**config.mk**
```make
export PLATFORM = ihp-sg13g2
export DESIGN_NAME = fetch_queue_unit
export DESIGN_NICKNAME = d
export VERILOG_FILES = /design/src/rtl/fetch_pkg.sv /design/src/rtl/fetch_fifo.sv /design/src/rtl/fetch_queue_unit.sv
export SDC_FILE = /design/constraint.sdc
export NUM_CORES = 1
export LEC_CHECK = 0
export BUFFER_PORTS_ARGS = -buffer_cell sg13g2_buf_2
export CAP_MARGIN = 15
export CORE_ASPECT_RATIO = 0.75
export CORE_MARGIN = 22
export CORE_UTILIZATION = 24
export CTS_BUF_LIST = sg13g2_buf_16
export CTS_CLUSTER_DIAMETER = 150
export DETAILED_ROUTE_END_ITERATION = 10
export SETUP_SLACK_MARGIN = 0.15
export SLEW_MARGIN = 25
export SYNTH_ARGS = -nofsm -noshare
export SYNTH_HDL_FRONTEND = slang
export SYNTH_SLANG_ARGS = --single-unit
```
**constraint.sdc**
```tcl
create_clock -name clk -period 1.45 [get_ports clk]
set_clock_uncertainty 0.05 [all_clocks]
set_input_delay 0.0725 -clock clk [delete_from_list [all_inputs] [get_ports clk]]
set_output_delay 0.0725 -clock clk [all_outputs]
set_load 0.01 [all_outputs]
```
**src/rtl/fetch_pkg.sv**
```systemverilog
// ============================================================================
//  Module   : fetch_pkg
//  Purpose  : Shared defaults and helpers for the fetch queue unit.
//  Revision : 1.0
// ============================================================================
`default_nettype none

package fetch_pkg;

  localparam int DEF_DATA_W   = 16;
  localparam int DEF_ADDR_W   = 16;
  localparam int DEF_DEPTH    = 4;
  localparam int DEF_RESET_PC = 0;
  localparam int PC_STEP      = 1;

  function automatic int clog2(input int value);
    int result = 0;
    while ((1 << result) < value) result++;
    return result;
  endfunction

endpackage

`default_nettype wire

```
**src/rtl/fetch_fifo.sv**
```systemverilog
// ============================================================================
//  Module   : fetch_fifo
//  Purpose  : Synchronous FIFO with push/pop/flush and occupancy count.
//  Revision : 1.0
// ============================================================================
`default_nettype none

module fetch_fifo
  import fetch_pkg::*;
#(
  parameter int WIDTH = 8,
  parameter int DEPTH = 4
) (
  input  logic                        clk,
  input  logic                        rst,
  input  logic                        flush_i,
  input  logic                        push_i,
  input  logic [WIDTH-1:0]            data_i,
  input  logic                        pop_i,
  output logic [WIDTH-1:0]            data_o,
  output logic                        full_o,
  output logic                        empty_o,
  output logic [clog2(DEPTH+1)-1:0]   count_o
);

  localparam int                PTR_W    = clog2(DEPTH);
  localparam int                CNT_W    = clog2(DEPTH+1);
  localparam logic [PTR_W-1:0]  LAST_PTR = PTR_W'(DEPTH-1);

  logic [WIDTH-1:0] mem_q [DEPTH];
  logic [PTR_W-1:0] rd_ptr_q, rd_ptr_d;
  logic [PTR_W-1:0] wr_ptr_q, wr_ptr_d;
  logic [CNT_W-1:0] count_q, count_d;
  logic             w_do_push;
  logic             w_do_pop;

  assign empty_o   = (count_q == '0);
  assign full_o    = (count_q == CNT_W'(DEPTH));
  assign count_o   = count_q;
  assign w_do_pop  = pop_i && !empty_o;
  // A push into a full FIFO is accepted only when the head leaves in the same cycle.
  assign w_do_push = push_i && (!full_o || w_do_pop);
  assign data_o    = empty_o ? '0 : mem_q[rd_ptr_q];

  always_comb begin
    rd_ptr_d = rd_ptr_q;
    wr_ptr_d = wr_ptr_q;
    count_d  = count_q;
    if (flush_i) begin
      rd_ptr_d = '0;
      wr_ptr_d = '0;
      count_d  = '0;
    end else begin
      if (w_do_push) wr_ptr_d = (wr_ptr_q == LAST_PTR) ? '0 : wr_ptr_q + PTR_W'(1);
      if (w_do_pop)  rd_ptr_d = (rd_ptr_q == LAST_PTR) ? '0 : rd_ptr_q + PTR_W'(1);
      count_d = count_q + CNT_W'(w_do_push) - CNT_W'(w_do_pop);
    end
  end

  always_ff @(posedge clk) begin
    if (rst) begin
      rd_ptr_q <= '0;
      wr_ptr_q <= '0;
      count_q  <= '0;
    end else begin
      rd_ptr_q <= rd_ptr_d;
      wr_ptr_q <= wr_ptr_d;
      count_q  <= count_d;
    end
  end

  always_ff @(posedge clk) begin
    if (!rst && !flush_i && w_do_push) mem_q[wr_ptr_q] <= data_i;
  end

endmodule

`default_nettype wire

```
**src/rtl/fetch_queue_unit.sv**
```systemverilog
// ============================================================================
//  Module   : fetch_queue_unit
//  Purpose  : Credit-limited instruction fetch with prefetch queue and redirect.
//  Revision : 1.0
// ============================================================================
`default_nettype none

module fetch_queue_unit
  import fetch_pkg::*;
#(
  parameter int                DATA_W   = DEF_DATA_W,
  parameter int                ADDR_W   = DEF_ADDR_W,
  parameter int                DEPTH    = DEF_DEPTH,
  parameter logic [ADDR_W-1:0] RESET_PC = ADDR_W'(DEF_RESET_PC)
) (
  input  logic              clk,
  input  logic              rst,
  output logic              mem_req_valid_o,
  input  logic              mem_req_ready_i,
  output logic [ADDR_W-1:0] mem_req_addr_o,
  input  logic              mem_rsp_valid_i,
  input  logic [DATA_W-1:0] mem_rsp_data_i,
  input  logic              redirect_valid_i,
  input  logic [ADDR_W-1:0] redirect_pc_i,
  output logic              out_valid_o,
  input  logic              out_ready_i,
  output logic [DATA_W-1:0] out_ir_o,
  output logic [ADDR_W-1:0] out_pc_o,
  output logic [ADDR_W-1:0] fetch_pc_o
);

  localparam int CNT_W  = clog2(DEPTH+1);
  // Stale responses from several quick redirects can pile up before they return.
  localparam int DROP_W = CNT_W + 2;

  logic [ADDR_W-1:0]        fetch_pc_q, fetch_pc_d;
  logic [DROP_W-1:0]        drop_q, drop_d;
  logic [CNT_W-1:0]         w_outstanding;
  logic [CNT_W-1:0]         w_q_count;
  logic                     w_tag_full, w_tag_empty;
  logic                     w_q_full, w_q_empty;
  logic [ADDR_W-1:0]        w_tag_pc;
  logic [ADDR_W+DATA_W-1:0] w_q_head;
  logic                     w_credit;
  logic                     w_req_fire;
  logic                     w_rsp_keep;
  logic                     w_out_pop;

  assign w_credit        = ({1'b0, w_outstanding} + {1'b0, w_q_count}) < (CNT_W+1)'(DEPTH);
  assign mem_req_valid_o = !rst && !redirect_valid_i && w_credit;
  assign w_req_fire      = mem_req_valid_o && mem_req_ready_i;
  assign w_rsp_keep      = mem_rsp_valid_i && !redirect_valid_i && (drop_q == '0);
  assign w_out_pop       = out_valid_o && out_ready_i;

  assign mem_req_addr_o  = fetch_pc_q;
  assign fetch_pc_o      = fetch_pc_q;
  assign out_valid_o     = !w_q_empty;
  assign {out_pc_o, out_ir_o} = w_q_head;

  always_comb begin
    fetch_pc_d = fetch_pc_q;
    drop_d     = drop_q;
    if (redirect_valid_i) begin
      fetch_pc_d = redirect_pc_i;
      // Everything in flight becomes stale; a response landing now is already one of them.
      drop_d     = drop_q + DROP_W'(w_outstanding) - DROP_W'(mem_rsp_valid_i);
    end else begin
      if (w_req_fire) fetch_pc_d = fetch_pc_q + ADDR_W'(PC_STEP);
      if (mem_rsp_valid_i && (drop_q != '0)) drop_d = drop_q - DROP_W'(1);
    end
  end

  always_ff @(posedge clk) begin
    if (rst) begin
      fetch_pc_q <= RESET_PC;
      drop_q     <= '0;
    end else begin
      fetch_pc_q <= fetch_pc_d;
      drop_q     <= drop_d;
    end
  end

  // Tag FIFO occupancy is the outstanding-request count.
  fetch_fifo #(
    .WIDTH (ADDR_W),
    .DEPTH (DEPTH)
  ) u_tag_fifo (
    .clk     (clk),
    .rst     (rst),
    .flush_i (redirect_valid_i),
    .push_i  (w_req_fire),
    .data_i  (fetch_pc_q),
    .pop_i   (w_rsp_keep),
    .data_o  (w_tag_pc),
    .full_o  (w_tag_full),
    .empty_o (w_tag_empty),
    .count_o (w_outstanding)
  );

  fetch_fifo #(
    .WIDTH (ADDR_W + DATA_W),
    .DEPTH (DEPTH)
  ) u_inst_queue (
    .clk     (clk),
    .rst     (rst),
    .flush_i (redirect_valid_i),
    .push_i  (w_rsp_keep),
    .data_i  ({w_tag_pc, mem_rsp_data_i}),
    .pop_i   (w_out_pop),
    .data_o  (w_q_head),
    .full_o  (w_q_full),
    .empty_o (w_q_empty),
    .count_o (w_q_count)
  );

  a_tag_no_overflow: assert property (@(posedge clk) disable iff (rst)
    !(w_req_fire && w_tag_full && !w_rsp_keep));
  a_queue_no_overflow: assert property (@(posedge clk) disable iff (rst)
    !(w_rsp_keep && w_q_full && !w_out_pop));
  a_rsp_has_tag: assert property (@(posedge clk) disable iff (rst)
    !(w_rsp_keep && w_tag_empty));

endmodule

`default_nettype wire
```
# --- After elaboration in Yosys (flattened, before gate mapping) ---
# Memories as Yosys holds them, arrays and structs flattened. A register that Yosys moved wholly into a read port is not among the register bits.
# Index checks and enable logic that the tools add are counted.
totals:
  n_memories: 2
  ram_bits: 192
  ff_bits: 35
  inputBits: 38
  wordCells: 76
memory_table:
  columns: ["memory", "words", "word_bits", "read_ports", "rd_clocked_by_memory_dff", "wr", "line_no", "text"]
  rows:
  - ["u_inst_queue.mem_q", 4, 32, 1, 1, 1, "fetch_fifo.sv:30", "logic [WIDTH-1:0] mem_q [DEPTH];"]
  - ["u_tag_fifo.mem_q", 4, 16, 1, 1, 1, "fetch_fifo.sv:30", null]
op_classes:
  muxes: 18
  n_reduce_logical: 28
  n_eq_ne: 6
  order_cmp: 1
  n_addsub: 13
op_table:
  columns: ["operator", "count"]
  rows:
  - ["two-way mux 16 bit", 3]
  - ["two-way mux 32 bit", 1]
  - ["adder 16 x 1 -> 16 bit, second input constant", 1]
  - ["two-way mux 2 bit", 8]
  - ["logical AND 1 bit", 13]
  - ["two-way mux 5 bit", 2]
  - ["adder 2 x 1 -> 2 bit, second input constant", 4]
  - ["equality test 2 bit, second input constant", 4]
  - ["adder 3 x 1 -> 3 bit", 2]
  - ["equality test 3 bit, second input constant", 2]
  - ["zero test 1 bit", 6]
  - ["zero test 3 bit", 2]
  - ["subtractor 3 x 1 -> 3 bit", 2]
  - ["adder 5 x 3 -> 5 bit", 1]
  - ["zero test 5 bit", 1]
  - ["nonzero test 5 bit", 1]
  - ["subtractor 5 x 1 -> 5 bit", 1]
  - ["subtractor 5 x 1 -> 5 bit, second input constant", 1]
  - ["adder 3 x 3 -> 4 bit", 1]
  - ["less-than comparator 4 x 3 -> 1 bit, second input constant", 1]
  - ["two-way mux 1 bit", 4]
  - ["nonzero test 2 bit", 2]
  - ["logical OR 1 bit", 2]
  - ["OR reduction 2 bit", 1]

# --- Logic depth before layout (Yosys ltp) ---
# Gate-level depths: netlist (run 1).
depth:
  word_depth: 9
  mapped_depth: 10

# --- By module ---
# From an unflattened synthesis (run 1), not the netlist that was laid out.
hier_totals:
  hier_cells: 863
  area_unflattened_um2: 21010.6
modules_own_cells:
  columns: ["mod", "area_per_inst_um2", "instances", "cells_per_inst"]
  rows:
  - ["fetch_fifo at u_inst_queue", 11746.4, 1, 410]
  - ["fetch_fifo at u_tag_fifo", 6268.8, 1, 232]
  - ["fetch_queue_unit", 2995.4, 1, 221]

# --- Worst setup path before layout (run 1) ---
# OpenSTA, ideal clock, no wires.
synth_path:
  path_type: "register to register"
  from: "reg fetch_pc_q[2] (netlist: fetch_pc_o[2])"
  to: "reg fetch_pc_q[15] (netlist: fetch_pc_o[15])"
  arrival_ns: 1.178
  path_stages_with_launch: 9
  slack_ns: 0.096
  period_less_slack_ns: 1.354
  setup_time_ns: 0.126
  path_buffers: 3
  cell_sequence: "dfrbpq_1 -> buf_2 -> and4_1 -> buf_2 -> nand4_1 -> buf_2 -> nor4_1 -> mux2_1 -> a21oi_1"
synth_between:
  elab_chain_len: 3
synth_lines:
  columns: ["element", "line_no", "text"]
  rows:
  - ["start, declared", "fetch_queue_unit.sv:36", "logic [ADDR_W-1:0] fetch_pc_q, fetch_pc_d;"]
  - ["start signal, assigned", "fetch_queue_unit.sv:78", "fetch_pc_q <= fetch_pc_d;"]
  - ["adder 16 x 1 -> 16 bit", "fetch_queue_unit.sv:68", "if (w_req_fire) fetch_pc_d = fetch_pc_q + ADDR_W'(PC_STEP);"]
  - ["two-way mux 16 bit", "fetch_queue_unit.sv:68", null]
  - ["two-way mux 16 bit", "fetch_queue_unit.sv:63", "if (redirect_valid_i) begin"]
# No other way between the ends. The select of a mux whose other input is x is not followed.
# A chain may end at the register's enable or synchronous reset.

# --- Final worst setup path (run 1) ---
layout_path:
  from: "reg u_tag_fifo.count_q[2] (netlist: u_tag_fifo.count_o[2])"
  to: "mem u_tag_fifo.mem_q[2][14] (netlist name)"
layout_between:
  elab_chain_len: 8
layout_lines:
  columns: ["element", "line_no", "text"]
  rows:
  - ["start, declared", "fetch_fifo.sv:33", "logic [CNT_W-1:0] count_q, count_d;"]
  - ["start signal, assigned", "fetch_fifo.sv:68", "count_q <= count_d;"]
  - ["adder 3 x 3 -> 4 bit or zero test 3 bit (tied branches)", "fetch_queue_unit.sv:49, fetch_fifo.sv:37", null]
  - ["less-than comparator 4 x 3 -> 1 bit or zero test 1 bit (tied branches)", "fetch_queue_unit.sv:49, fetch_fifo.sv:40", null]
  - ["logical AND 1 bit, on equally long branches", "fetch_queue_unit.sv:50, fetch_fifo.sv:40", null]
  - ["logical AND 1 bit or logical OR 1 bit (tied branches)", "fetch_queue_unit.sv:51, fetch_fifo.sv:42", null]
  - ["logical AND 1 bit *", "fetch_fifo.sv:42", "assign w_do_push = push_i && (!full_o || w_do_pop);"]
  - ["logical AND 1 bit *", "fetch_fifo.sv:73", "if (!rst && !flush_i && w_do_push) mem_q[wr_ptr_q] <= data_i;"]
  - ["two-way mux 1 bit *", "fetch_fifo.sv:73", null]
  - ["two-way mux 1 bit (implied by the code) *", "fetch_fifo.sv:73", null]
  - ["end, declared", "fetch_fifo.sv:30", null]
# Every way passes the cells marked *; elsewhere a longest branch is shown, timed or not.

==> metrics.md, run 1 <==
| Metric | Value |
|---|---|
| CTS Buf Count | 38 |
| Sequential-to-total area share from yosys stat | 54.3% |
| Tmin final | 1320 ps |
| Average wire per standard cell | 29.4 µm |
| Syn avg cell area | 21.7 µm² |
| Int Power | 14.3 mW |
| CTS Buffer Depth | 3 |
| Worst EP arrival | 1410 ps |
| Largest net degree at the start of global routing | 9 |
| Delay-heaviest family, CP | simple AND/OR/NAND/NOR gates |
| Unique masters post-synth | 37 |
| WL Metal3 | 18.4 mm |
| Placed Area | 23400 µm² |
| Final period util | 91.1% |
| Worst hold path type | input port to flip-flop |
| Overflow after GRT | 0 |
| # DRC | 0 |
| CTS clk-pin slew, worst paths | 30 ps |
| Ranking of synthesized cells by area | dfrbpq_1, mux2_1, mux4_1 |
| Reg power frac | 55.8% |
| Placed cell count | 1307 |
| Die boundary height | 299 µm |
| FF/Latch Area | 11300 µm² |
| Die area | 115000 µm² |
| IO Pins | 104 |
| Detailed placement HPWL | 31.2 mm |
| Hold Fails Final Rpt | 0 |
| Share of layout cells above drive strength 1 | 21.2% |
| Starting Density | 24.2% |
| Status | complete, no violations |
| Combinational power share | 8.3% |
| Multi-input gate area | 8290 µm² |
| Share of the synthesized area in the top cell type | 54.3% |
| Unrepaired setup endpoints after global routing | yes |
| DRT Metal2 WL | 23.2 mm |
| Yosys warns | 1 |
| Routed wire length | 41.9 mm |
| Crit. End Element | flip-flop |
| Largest fanout on the critical path | 6 |
| DRT Pass-1 Iters | 4 |
| Max-fanout violation count | 0 |
| GPL Wtd Cong | 0.500 |
| Final Instance Area | 27900 µm² |
| Cells along the critical path | nor4_2, and2_1, nand2_2, nor3_2, buf_2, buf_8, mux2_1 |
| CTS H-tree depth | 3 |
| Max Clk Rate | 0.757 GHz |
| Setup TNS | 0 ps |
| Final Non-Filler Cells | 1426 |
| Max Slew Vio Count | 0 |
| Peak supply drop | 8.57 mV |
| Via density | 5.63 |
| Antenna-violating nets left | 0 |
| Power share of the clock group | 35.9% |
| CTS tree | done |
| Antenna cells | 0 |
| Synth Register Bits | 231 |
| Hold Worst Slack | 42.1 ps |
| Switch Pwr | 2.79 mW |
| Startpoint types | flip-flop |
| Mapped Cells | 958 |
| Die Wd | 384 µm |
| Core area | 86100 µm² |
| Fill cells | 5407 |
| TAP cells | 0 |
| Maximum Capacitance Violations | 0 |
| Detailed router's first-iteration violation count | 299 |
| Power Density | 612 nW/µm² |
| Metal4 wire len | 401 µm |
| CP bufs+invs | 2 |
| Initial antenna violation count | 0 |
| Relative slew slack | 89.5% |
| Number of port buffers | 103 |
| Switching share of total power | 16.3% |
| First-pass GRT wire length | 62.8 mm |
| Gr usage total | 4.65% |
| WS Path Type | flip-flop to flip-flop |
| Area leader, netlist | dfrbpq_1 |
| Row count | 67 |
| Vias | 8033 |
| Area grow syn2layout | 34.2% |
| Worst path max stage delay | 180 ps |
| Final setup fails | 0 |
| Clk Tree Root Cell | buf_16 |
| Crit path max-delay cell type | dfrbpq_1 |
| Cell Area, Synth | 20800 µm² |
| LEAKAGE | 3860 nW |
| Vias in the first global route | 8651 |
| Clock latency on the worst-skew pair | 260 ps |
| Req. time, crit path | 1530 ps |
| CTS sink count | 231 |
| Net count, final | 1462 |
| Slew @ Worst Pin | 262 ps |
path summary, 6_finish.rpt:
path                                        from                             endpoint  slack [ps]  depth (start not counted)
min                             redirect_pc_i[0]           fetch_pc_o[0]$_SDFFE_PP0P_          40                          3
max             u_tag_fifo.count_o[2]$_SDFF_PP0_    u_tag_fifo.mem_q[2][14]$_DFFE_PP_         130                          7
min reg2reg  u_inst_queue.mem_q[3][31]$_DFFE_PP_  u_inst_queue.mem_q[3][31]$_DFFE_PP_         230                          2
max reg2reg     u_tag_fifo.count_o[2]$_SDFF_PP0_    u_tag_fifo.mem_q[2][14]$_DFFE_PP_         130                          7
flip-flops by register name (all words and copies together), names as in the netlist, named ones only:
name                   count
u_inst_queue.count_o       3
u_tag_fifo.count_o         3
u_inst_queue.mem_q       128
u_inst_queue.rd_ptr_q      2
u_tag_fifo.wr_ptr_q        2
u_tag_fifo.rd_ptr_q        2
drop_q                     5
u_inst_queue.wr_ptr_q      2
u_tag_fifo.mem_q          64
fetch_pc_o                16
synth_stat cells (all sizes together):
| library cell | count |
|---|---|
| or3 | 3 |
| nor2b | 7 |
| nor2 | 32 |
| mux2 | 133 |
| xnor2 | 12 |
| a22oi | 5 |
| nand2 | 99 |
| nand4 | 10 |
| mux4 | 48 |
| o21ai | 85 |
| a21o | 5 |
| or4 | 1 |
| nand3b | 5 |
| xor2 | 5 |
| nand3 | 15 |
| nand2b | 7 |
| and3 | 5 |
| buf | 114 |
| nor3 | 16 |
| and2 | 41 |
| nor4 | 14 |
| or2 | 5 |
| dfrbpq | 231 |
| and4 | 2 |
| tiehi | 1 |
| a221oi | 10 |
| inv | 17 |
| a21oi | 30 |
layer usage:
layer | track usage, % | up-vias | part of all wire, %
Metal1 | - | 4291 | -
Metal2 | 11.3 | 3654 | 55
Metal3 | 7.67 | 86 | 44
Metal4 | 0 | 2 | 0.96
Metal5 | 0 | - | 0.0048
cell type report:
class,instances,area share [%]
clock buffers,41,6.66
clock inverters,1,0.0195
inverters,17,0.331
multi-input cells,595,29.7
flip-flops and latches,231,40.6
tie cells,231,6.00
repair buffers,310,16.8
stage by stage:
stage	total power, mW	setup slack (ps)	utilization [%]
final	17.1	130	32.5
after CTS	17.1	95.8	30.8
after floorplan	10.5	160	-
after global placement	10.8	40.0	27.2
after detailed placement	10.8	11.8	27.2
after global routing	17.6	27.9	32.5
power groups by stage:
stage	Sequential, mW	Clock [mW]	Combinational, mW
final	9.53	6.13	1.43
after global routing	9.58	6.45	1.56
after CTS	9.53	6.21	1.37
after detailed placement	9.60	0	1.24
after global placement	9.58	0	1.22
after floorplan	9.53	0	0.950
worst register-to-register path, stage delays in order (launching register included):
cell and delay, ps:
dfrbpq_1 180, nor4_2 180, and2_1 150, nand2_2 100, nor3_2 160, buf_2 130
buf_8 80, mux2_1 160
timing repair:
item,4_1_cts,5_1_grt
endpoints found under the setup margin,192,237
gates cloned,0,0
setup buffers,18,29
hold buffers,30,0
resized for setup,66,128
endpoints found under the hold margin,78,0
pin swaps,5,35
cells by family after synthesis:
| kind of cell | count (synthesis) | share of synthesized area [%] |
|---|---|---|
| xor+xnor | 17 | 1.19 |
| simple gates | 262 | 11.0 |
| flops | 231 | 54.3 |
| compound gates | 135 | 6.30 |
| mux | 181 | 20.4 |
| buf+inv | 131 | 6.72 |
| other cells | 1 | 0.0349 |
placed cells by master (no fill, tap or decap), types with 4 or more instances in the layout:
cell type	n
inv_1	18
nand2_2	19
buf_4	16
nand3_1	15
buf_8	25
nand3b_1	5
a221oi_1	10
buf_1	75
nor4_1	5
o21ai_1	85
nand2b_1	6
nand4_1	10
nor3_2	4
and2_2	6
a21o_1	5
dfrbpq_1	223
nor2b_1	6
nor3_1	12
buf_2	127
nand2_1	80
or2_1	5
xor2_1	5
nor4_2	9
a21oi_1	26
and2_1	35
tiehi	231
a21oi_2	4
mux2_1	133
a22oi_1	5
dlygate4sd3_1	30
mux4_1	48
dfrbpq_2	8
xnor2_1	12
nor2_1	31
buf_16	78
and3_1	5
(Power assumes the default switching activity.)
==> run 2, diff against run 1 <==
--- a/config.mk
+++ b/config.mk
@@ -10,11 +10,12 @@
 export CORE_ASPECT_RATIO = 0.75
 export CORE_MARGIN = 22
 export CORE_UTILIZATION = 24
-export CTS_BUF_LIST = sg13g2_buf_16
+export CTS_BUF_LIST = sg13g2_buf_8
 export CTS_CLUSTER_DIAMETER = 150
 export DETAILED_ROUTE_END_ITERATION = 10
 export SETUP_SLACK_MARGIN = 0.15
 export SLEW_MARGIN = 25
 export SYNTH_ARGS = -nofsm -noshare
 export SYNTH_HDL_FRONTEND = slang
+export SYNTH_HIERARCHICAL = 1
 export SYNTH_SLANG_ARGS = --single-unit
==> run 2 against run 1 <==
Net effect:
- the run now ends with negative hold slack, negative setup slack unresolved
- sequential share of layout area grew 0.84 points
- wire length shrank 3.0%
- cell count shrank 2.5%
- via count shrank 3.7%
- first-iteration DRC count shrank 14%
- utilization shrank 0.79 points
- clock power shrank 39%
- synthesized cell count shrank 10%
- sequential power shrank 3.6%
- worst hold slack lost 58 ps
- register-to-register slack lost 170 ps
- cell area shrank 2.0%
- largest cell class unchanged
==> metrics.md, run 2 <==
| Metric | Value |
|---|---|
| Status | complete, but fails checks |
| Failing checks | negative hold slack, negative setup slack |
| CTS Buf Count | 38 |
| Hold path cells | 2 |
| Antenna cells | 0 |
| Metal3 Use GR | 7.41% |
| Detailed placement HPWL | 30.2 mm |
| Pre-CTS setup slack | -68.2 ps |
| Unrepaired setup endpoints after global routing | yes |
| Metal4 usage in global routing | 0.0846% |
| FF/Latch Area | 11300 µm² |
| Commonest non-fill, non-tap cell in the layout | tiehi |
| Core area | 86400 µm² |
| Number of port buffers | 103 |
| WL Metal3 | 17.5 mm |
| Start point of the worst hold path | mem_rsp_data_i[13] |
| Hold Worst Slack | -15.8 ps |
| Gr usage total | 4.51% |
| Net count, final | 1427 |
| Placed Area | 24000 µm² |
| Detailed router's first-iteration violation count | 257 |
| Antenna-violating nets left | 0 |
| Row count | 67 |
| Source of the worst register-to-register timing path | drop_q[1]$_SDFFE_PP0P_ |
| DRT Metal2 WL | 22.5 mm |
| Max-fanout violation count | 0 |
| Cells along the critical path | or2_1, buf_1, buf_1, buf_1, buf_1, buf_2, nor4_2, buf_2, a21oi_2, o21ai_1, a21oi_1, mux2_1 |
| Crit. End Element | flip-flop |
| Initial antenna violation count | 0 |
| Largest fanout on the critical path | 4 |
| Worst hold path type | input port to flip-flop |
| Clk Tree Root Cell | buf_8 |
| Slew @ Worst Pin | 279 ps |
| Share of layout cells above drive strength 1 | 22.9% |
| Overflow after GRT | 0 |
| Crit-path most repeated cell | buf_1 |
| CTS sink count | 231 |
| Final period util | 103% |
| Worst R2R End | drop_q[4]$_SDFFE_PP0P_ |
| WHS Endpoint | u_inst_queue/mem_q[1][13]$_DFFE_PP_ |
| Relative slew slack | 88.9% |
| Cell Area, Synth | 21000 µm² |
| Max Clk Rate | 0.671 GHz |
| R2R Setup Slk | -40 ps |
| Die boundary height | 300 µm |
| R2R cell count | 12 |
| Top reg by flops | u_inst_queue/mem_q |
| Yosys warns | 5 |
| Final Non-Filler Cells | 1391 |
| CTS clk-pin slew, worst paths | 40 ps |
| Peak supply drop | 12.8 mV |
| First-pass GRT wire length | 61.2 mm |
| IO Pins | 104 |
| Starting Density | 24.3% |
| CTS H-tree depth | 3 |
| TAP cells | 0 |
| Maximum Capacitance Violations | 0 |
| Metal2 Use GR | 10.9% |
| Routed wire length | 40.7 mm |
| GPL Wtd Cong | 0.480 |
| Metal4 wire len | 658 µm |
| Final Instance Area | 27400 µm² |
| DRT Pass-1 Iters | 4 |
| Worst EP arrival | 1600 ps |
| Mapped Cells | 861 |
| Die area | 116000 µm² |
| Max FFs per register | 128 |
| Hold_buf cts | 29 |
| Final worst setup slack | -40.1 ps |
| Die Wd | 386 µm |
| Average wire per standard cell | 29.2 µm |
| Delay-heaviest family, CP | buffers and inverters |
| Power Density | 518 nW/µm² |
| Syn avg cell area | 24.4 µm² |
| WS Path Type | flip-flop to flip-flop |
| Placed cell count | 1260 |
| # DRC | 0 |
| CP bufs+invs | 6 |
| Vias | 7735 |
| Via density | 5.56 |
| Area grow syn2layout | 30.4% |
| Final Total Pwr | 14.2 mW |
| Max Slew Vio Count | 0 |
| Commonest cells after routing, fill and taps aside | tiehi, dfrbpq_1, mux2_1 |
| Vias in the first global route | 8449 |
| Req. time, crit path | 1560 ps |
| Worst path max stage delay | 180 ps |
| Final setup fails | 85 |
| Crit path max-delay cell type | dfrbpq_1 |
| Largest net degree at the start of global routing | 9 |
| LEAKAGE | 3880 nW |
| Hold Fails Final Rpt | 4 |
| CTS Buffer Depth | 3 |
| Gr busiest metal | Metal2 |
| Startpoint types | flip-flop |
| Multi-input gate area | 8620 µm² |
| Clock latency on the worst-skew pair | 280 ps |
| Fill cells | 5508 |
| CTS tree | done |
| Tmin final | 1490 ps |
-- run 2: where the power goes --
group	switching, mW	internal, mW	total (mW)
sequential	0.116	9.08	9.19
clock	1.67	2.09	3.76
combinational	0.467	0.767	1.23
-- run 2: what timing repair did --
item                       CTS  global route
hold endpoints to repair    78             4
pin swaps                   16            20
cloned                       0             0
setup endpoints to repair  251           256
gates resized for setup     91            70
setup buffers               32            28
-- run 2: worst max path at each step --
stage / start / end / slack, ps / cells after the start
2_1_floorplan: fetch_pc_o[2]$_SDFFE_PP0P_ / fetch_pc_o[15]$_SDFFE_PP0P_ / -130 / 7
3_3_place_gp: drop_q[1]$_SDFFE_PP0P_ / u_inst_queue/mem_q[0][11]$_DFFE_PP_ / -40 / 9
3_5_place_dp: drop_q[1]$_SDFFE_PP0P_ / u_inst_queue/mem_q[3][13]$_DFFE_PP_ / -70 / 10
4_1_cts: drop_q[1]$_SDFFE_PP0P_ / u_inst_queue/mem_q[3][13]$_DFFE_PP_ / -10 / 11
5_1_grt: drop_q[1]$_SDFFE_PP0P_ / drop_q[3]$_SDFFE_PP0P_ / -130 / 12
6_report: drop_q[1]$_SDFFE_PP0P_ / drop_q[4]$_SDFFE_PP0P_ / -40 / 12
-- run 2: cell type report --
type / count / area share, %
multi-input combinational: 547 / 31.5
tie: 231 / 6.12
sequential: 231 / 41.4
timing repair buffer: 334 / 17.3
clock inverter: 1 / 0.0199
inverter: 6 / 0.119
clock buffer: 41 / 3.53
-- run 2: per-stage QoR --
| step | util, % | setup TNS (ps) | hold slack, ps |
|---|---|---|---|
| final | 31.7 | -1140 | -15.8 |
| after global routing | 31.7 | -15210 | -35.5 |
| after CTS | 30.7 | -107 | -37.5 |
| after detailed placement | 27.8 | -2710 | 211 |
| after global placement | 27.8 | -1630 | 212 |
| after floorplan | - | -11240 | 132 |
-- run 2: routing by layer --
layer / vias to the layer above / part of all wire, %
Metal3: 133 / 43
Metal2: 3444 / 55
Metal5: - / 0.076
Metal4: 4 / 1.6
Metal1: 4154 / -
==> run 3, diff against run 2 <==
--- a/config.mk
+++ b/config.mk
@@ -17,5 +17,4 @@
 export SLEW_MARGIN = 25
 export SYNTH_ARGS = -nofsm -noshare
 export SYNTH_HDL_FRONTEND = slang
-export SYNTH_HIERARCHICAL = 1
 export SYNTH_SLANG_ARGS = --single-unit
==> run 3 against run 2 <==
Net effect:
- the flow now finishes without violations
- cell count grew 2.7%
- flip-flop and latch count did not move
- global-route usage grew 0.13 points
- via count up 4.0%
- combinational power rose by 17%
- utilization is 0.26 points lower
- clock power about the same
- critical path depth down 5
- total power rose by 3.5%
- register-to-register slack better by 150 ps
- first-iteration DRC count grew 26%
- critical path type unchanged
- critical endpoint is now u_tag_fifo.mem_q[2][0]$_DFFE_PP_
==> metrics.md, run 3 (same netlist as run 1, synthesis figures left out) <==
| Metric | Value |
|---|---|
| First-pass GRT wire length | 62.8 mm |
| Final period util | 92.4% |
| Final Total Pwr | 14.7 mW |
| CTS Buffer Depth | 3 |
| Largest fanout on the critical path | 6 |
| CTS Buf Count | 38 |
| Max Clk Rate | 0.746 GHz |
| Die Wd | 384 µm |
| Vias | 8045 |
| Maximum Capacitance Violations | 0 |
| WS Path Type | flip-flop to flip-flop |
| Die area | 115000 µm² |
| Largest net degree at the start of global routing | 9 |
| Tmin final | 1340 ps |
| Vias in the first global route | 8660 |
| Starting Density | 24.2% |
| Row count | 67 |
| Hold Fails Final Rpt | 0 |
| Net count, final | 1465 |
| Max Slew Vio Count | 0 |
| Switch Pwr | 2.43 mW |
| CTS clk-pin slew, worst paths | 40 ps |
| Worst EP arrival | 1440 ps |
| R2R Setup Slk | 110 ps |
| Top reg by flops | u_inst_queue.mem_q |
| Die boundary height | 299 µm |
| Worst hold path type | input port to flip-flop |
| IO Pins | 104 |
| Int Power | 12.3 mW |
| Clock latency on the worst-skew pair | 280 ps |
| Area grow syn2layout | 29.9% |
| FF/Latch Area | 11300 µm² |
| CTS tree | done |
| Via density | 5.63 |
| Crit. End Element | flip-flop |
| Combinational power share | 9.8% |
| Average wire per standard cell | 29.3 µm |
| Fin util | 31.4% |
| Status | complete, no violations |
| Req. time, crit path | 1550 ps |
| TAP cells | 0 |
| Relative slew slack | 89.5% |
| Setup TNS | 0 ps |
| Final setup fails | 0 |
| Peak supply drop | 7.60 mV |
| Fill cells | 5494 |
| Power Density | 543 nW/µm² |
| # DRC | 0 |
| Unrepaired setup endpoints after global routing | yes |
| Commonest cells after routing, fill and taps aside | tiehi, dfrbpq_1, mux2_1 |
| Share of layout cells above drive strength 1 | 20.8% |
| Multi-input gate area | 8280 µm² |
| CTS sink count | 231 |
| Overflow after GRT | 0 |
| Number of port buffers | 103 |
| Initial antenna violation count | 0 |
| Hold Worst Slack | 22.8 ps |
| Detailed placement HPWL | 31.2 mm |
| CTS H-tree depth | 3 |
| Gr usage total | 4.64% |
| DRT Pass-1 Iters | 4 |
| Startpoint types | flip-flop |
| GPL Wtd Cong | 0.500 |
| Core area | 86100 µm² |
| Slew @ Worst Pin | 264 ps |
| Switching share of total power | 16.5% |
| Routed wire length | 41.8 mm |
| Max FFs per register | 128 |
| Max-fanout violation count | 0 |
| Antenna-violating nets left | 0 |
| Power share of the clock group | 25.4% |
| Commonest non-fill, non-tap cell in the layout | tiehi |
| LEAKAGE | 3880 nW |
| Clk Tree Root Cell | buf_8 |
| Detailed router's first-iteration violation count | 325 |
| Antenna cells | 0 |
| Reg power frac | 64.8% |
## run 3: cell count changes in the layout (fill, tap and decap cells not counted), moves of 7 or more
cell / delta
mux2_2: -8
nor2b_1: -32
o21ai_1: +57
and2_1: +20
nand2_1: +77
and4_1: -7
inv_1: +11
buf_1: -33
and2_2: +9
mux2_1: -53
nand4_1: +7
nor2_2: -7
nor2b_2: -24
## run 3: cell type report
type,count,share of cell area (%)
Clock inverter,1,0.0201
Clock buffer,41,3.58
Inverter,17,0.342
Tie cell,231,6.20
Multi-Input combinational cell,595,30.6
Timing Repair Buffer,313,17.4
Sequential cell,231,41.9
## run 3: per-layer routing
layer | global-route usage (%) | up-vias | wire, µm
Metal4 | 0 | 0 | 351
Metal2 | 11.3 | 3663 | 23200
Metal5 | 0 | - | 0
Metal3 | 7.66 | 78 | 18300
Metal1 | - | 4304 | -
## run 3: through the flow
stage	cells	worst slack (ps)	instance area, µm²
floorplan	1188	160	22500
global placement	1307	40.0	23400
detailed placement	1307	11.8	23400
CTS	1398	86.7	25900
global route	1429	17.8	27000
finish	1429	110	27000
## run 3: power groups by stage
stage | Clock, mW | Sequential [mW] | Combinational [mW]
final | 3.73 | 9.51 | 1.44
after detailed placement | 0 | 9.60 | 1.24
after global routing | 4.05 | 9.55 | 1.57
after CTS | 3.82 | 9.51 | 1.38
after floorplan | 0 | 9.53 | 0.950
after global placement | 0 | 9.58 | 1.22
## run 3: worst paths after layout
kind	from	end	depth (start not counted)
worst max-delay path	u_tag_fifo.count_o[2]$_SDFF_PP0_	u_tag_fifo.mem_q[2][0]$_DFFE_PP_	7
worst min register to register	u_inst_queue.mem_q[3][26]$_DFFE_PP_	u_inst_queue.mem_q[3][26]$_DFFE_PP_	2
worst min-delay path	redirect_pc_i[0]	fetch_pc_o[0]$_SDFFE_PP0P_	3
worst max register to register	u_tag_fifo.count_o[2]$_SDFF_PP0_	u_tag_fifo.mem_q[2][0]$_DFFE_PP_	7
## run 3: what timing repair did
| action | CTS | global route |
|---|---|---|
| hold buffers | 32 | 0 |
| pin swaps | 7 | 34 |
| setup buffers | 17 | 31 |
| gates resized for setup | 93 | 95 |
| endpoints found under the setup margin | 202 | 238 |
| hold endpoints to repair | 79 | 0 |
## run 3: worst max-delay path, cell delays in order (launching register included)
cell	delay, ps
dfrbpq_1	180
nor4_2	200
and2_1	160
nand2_2	110
nor3_2	140
buf_2	120
buf_8	90
mux2_1	160
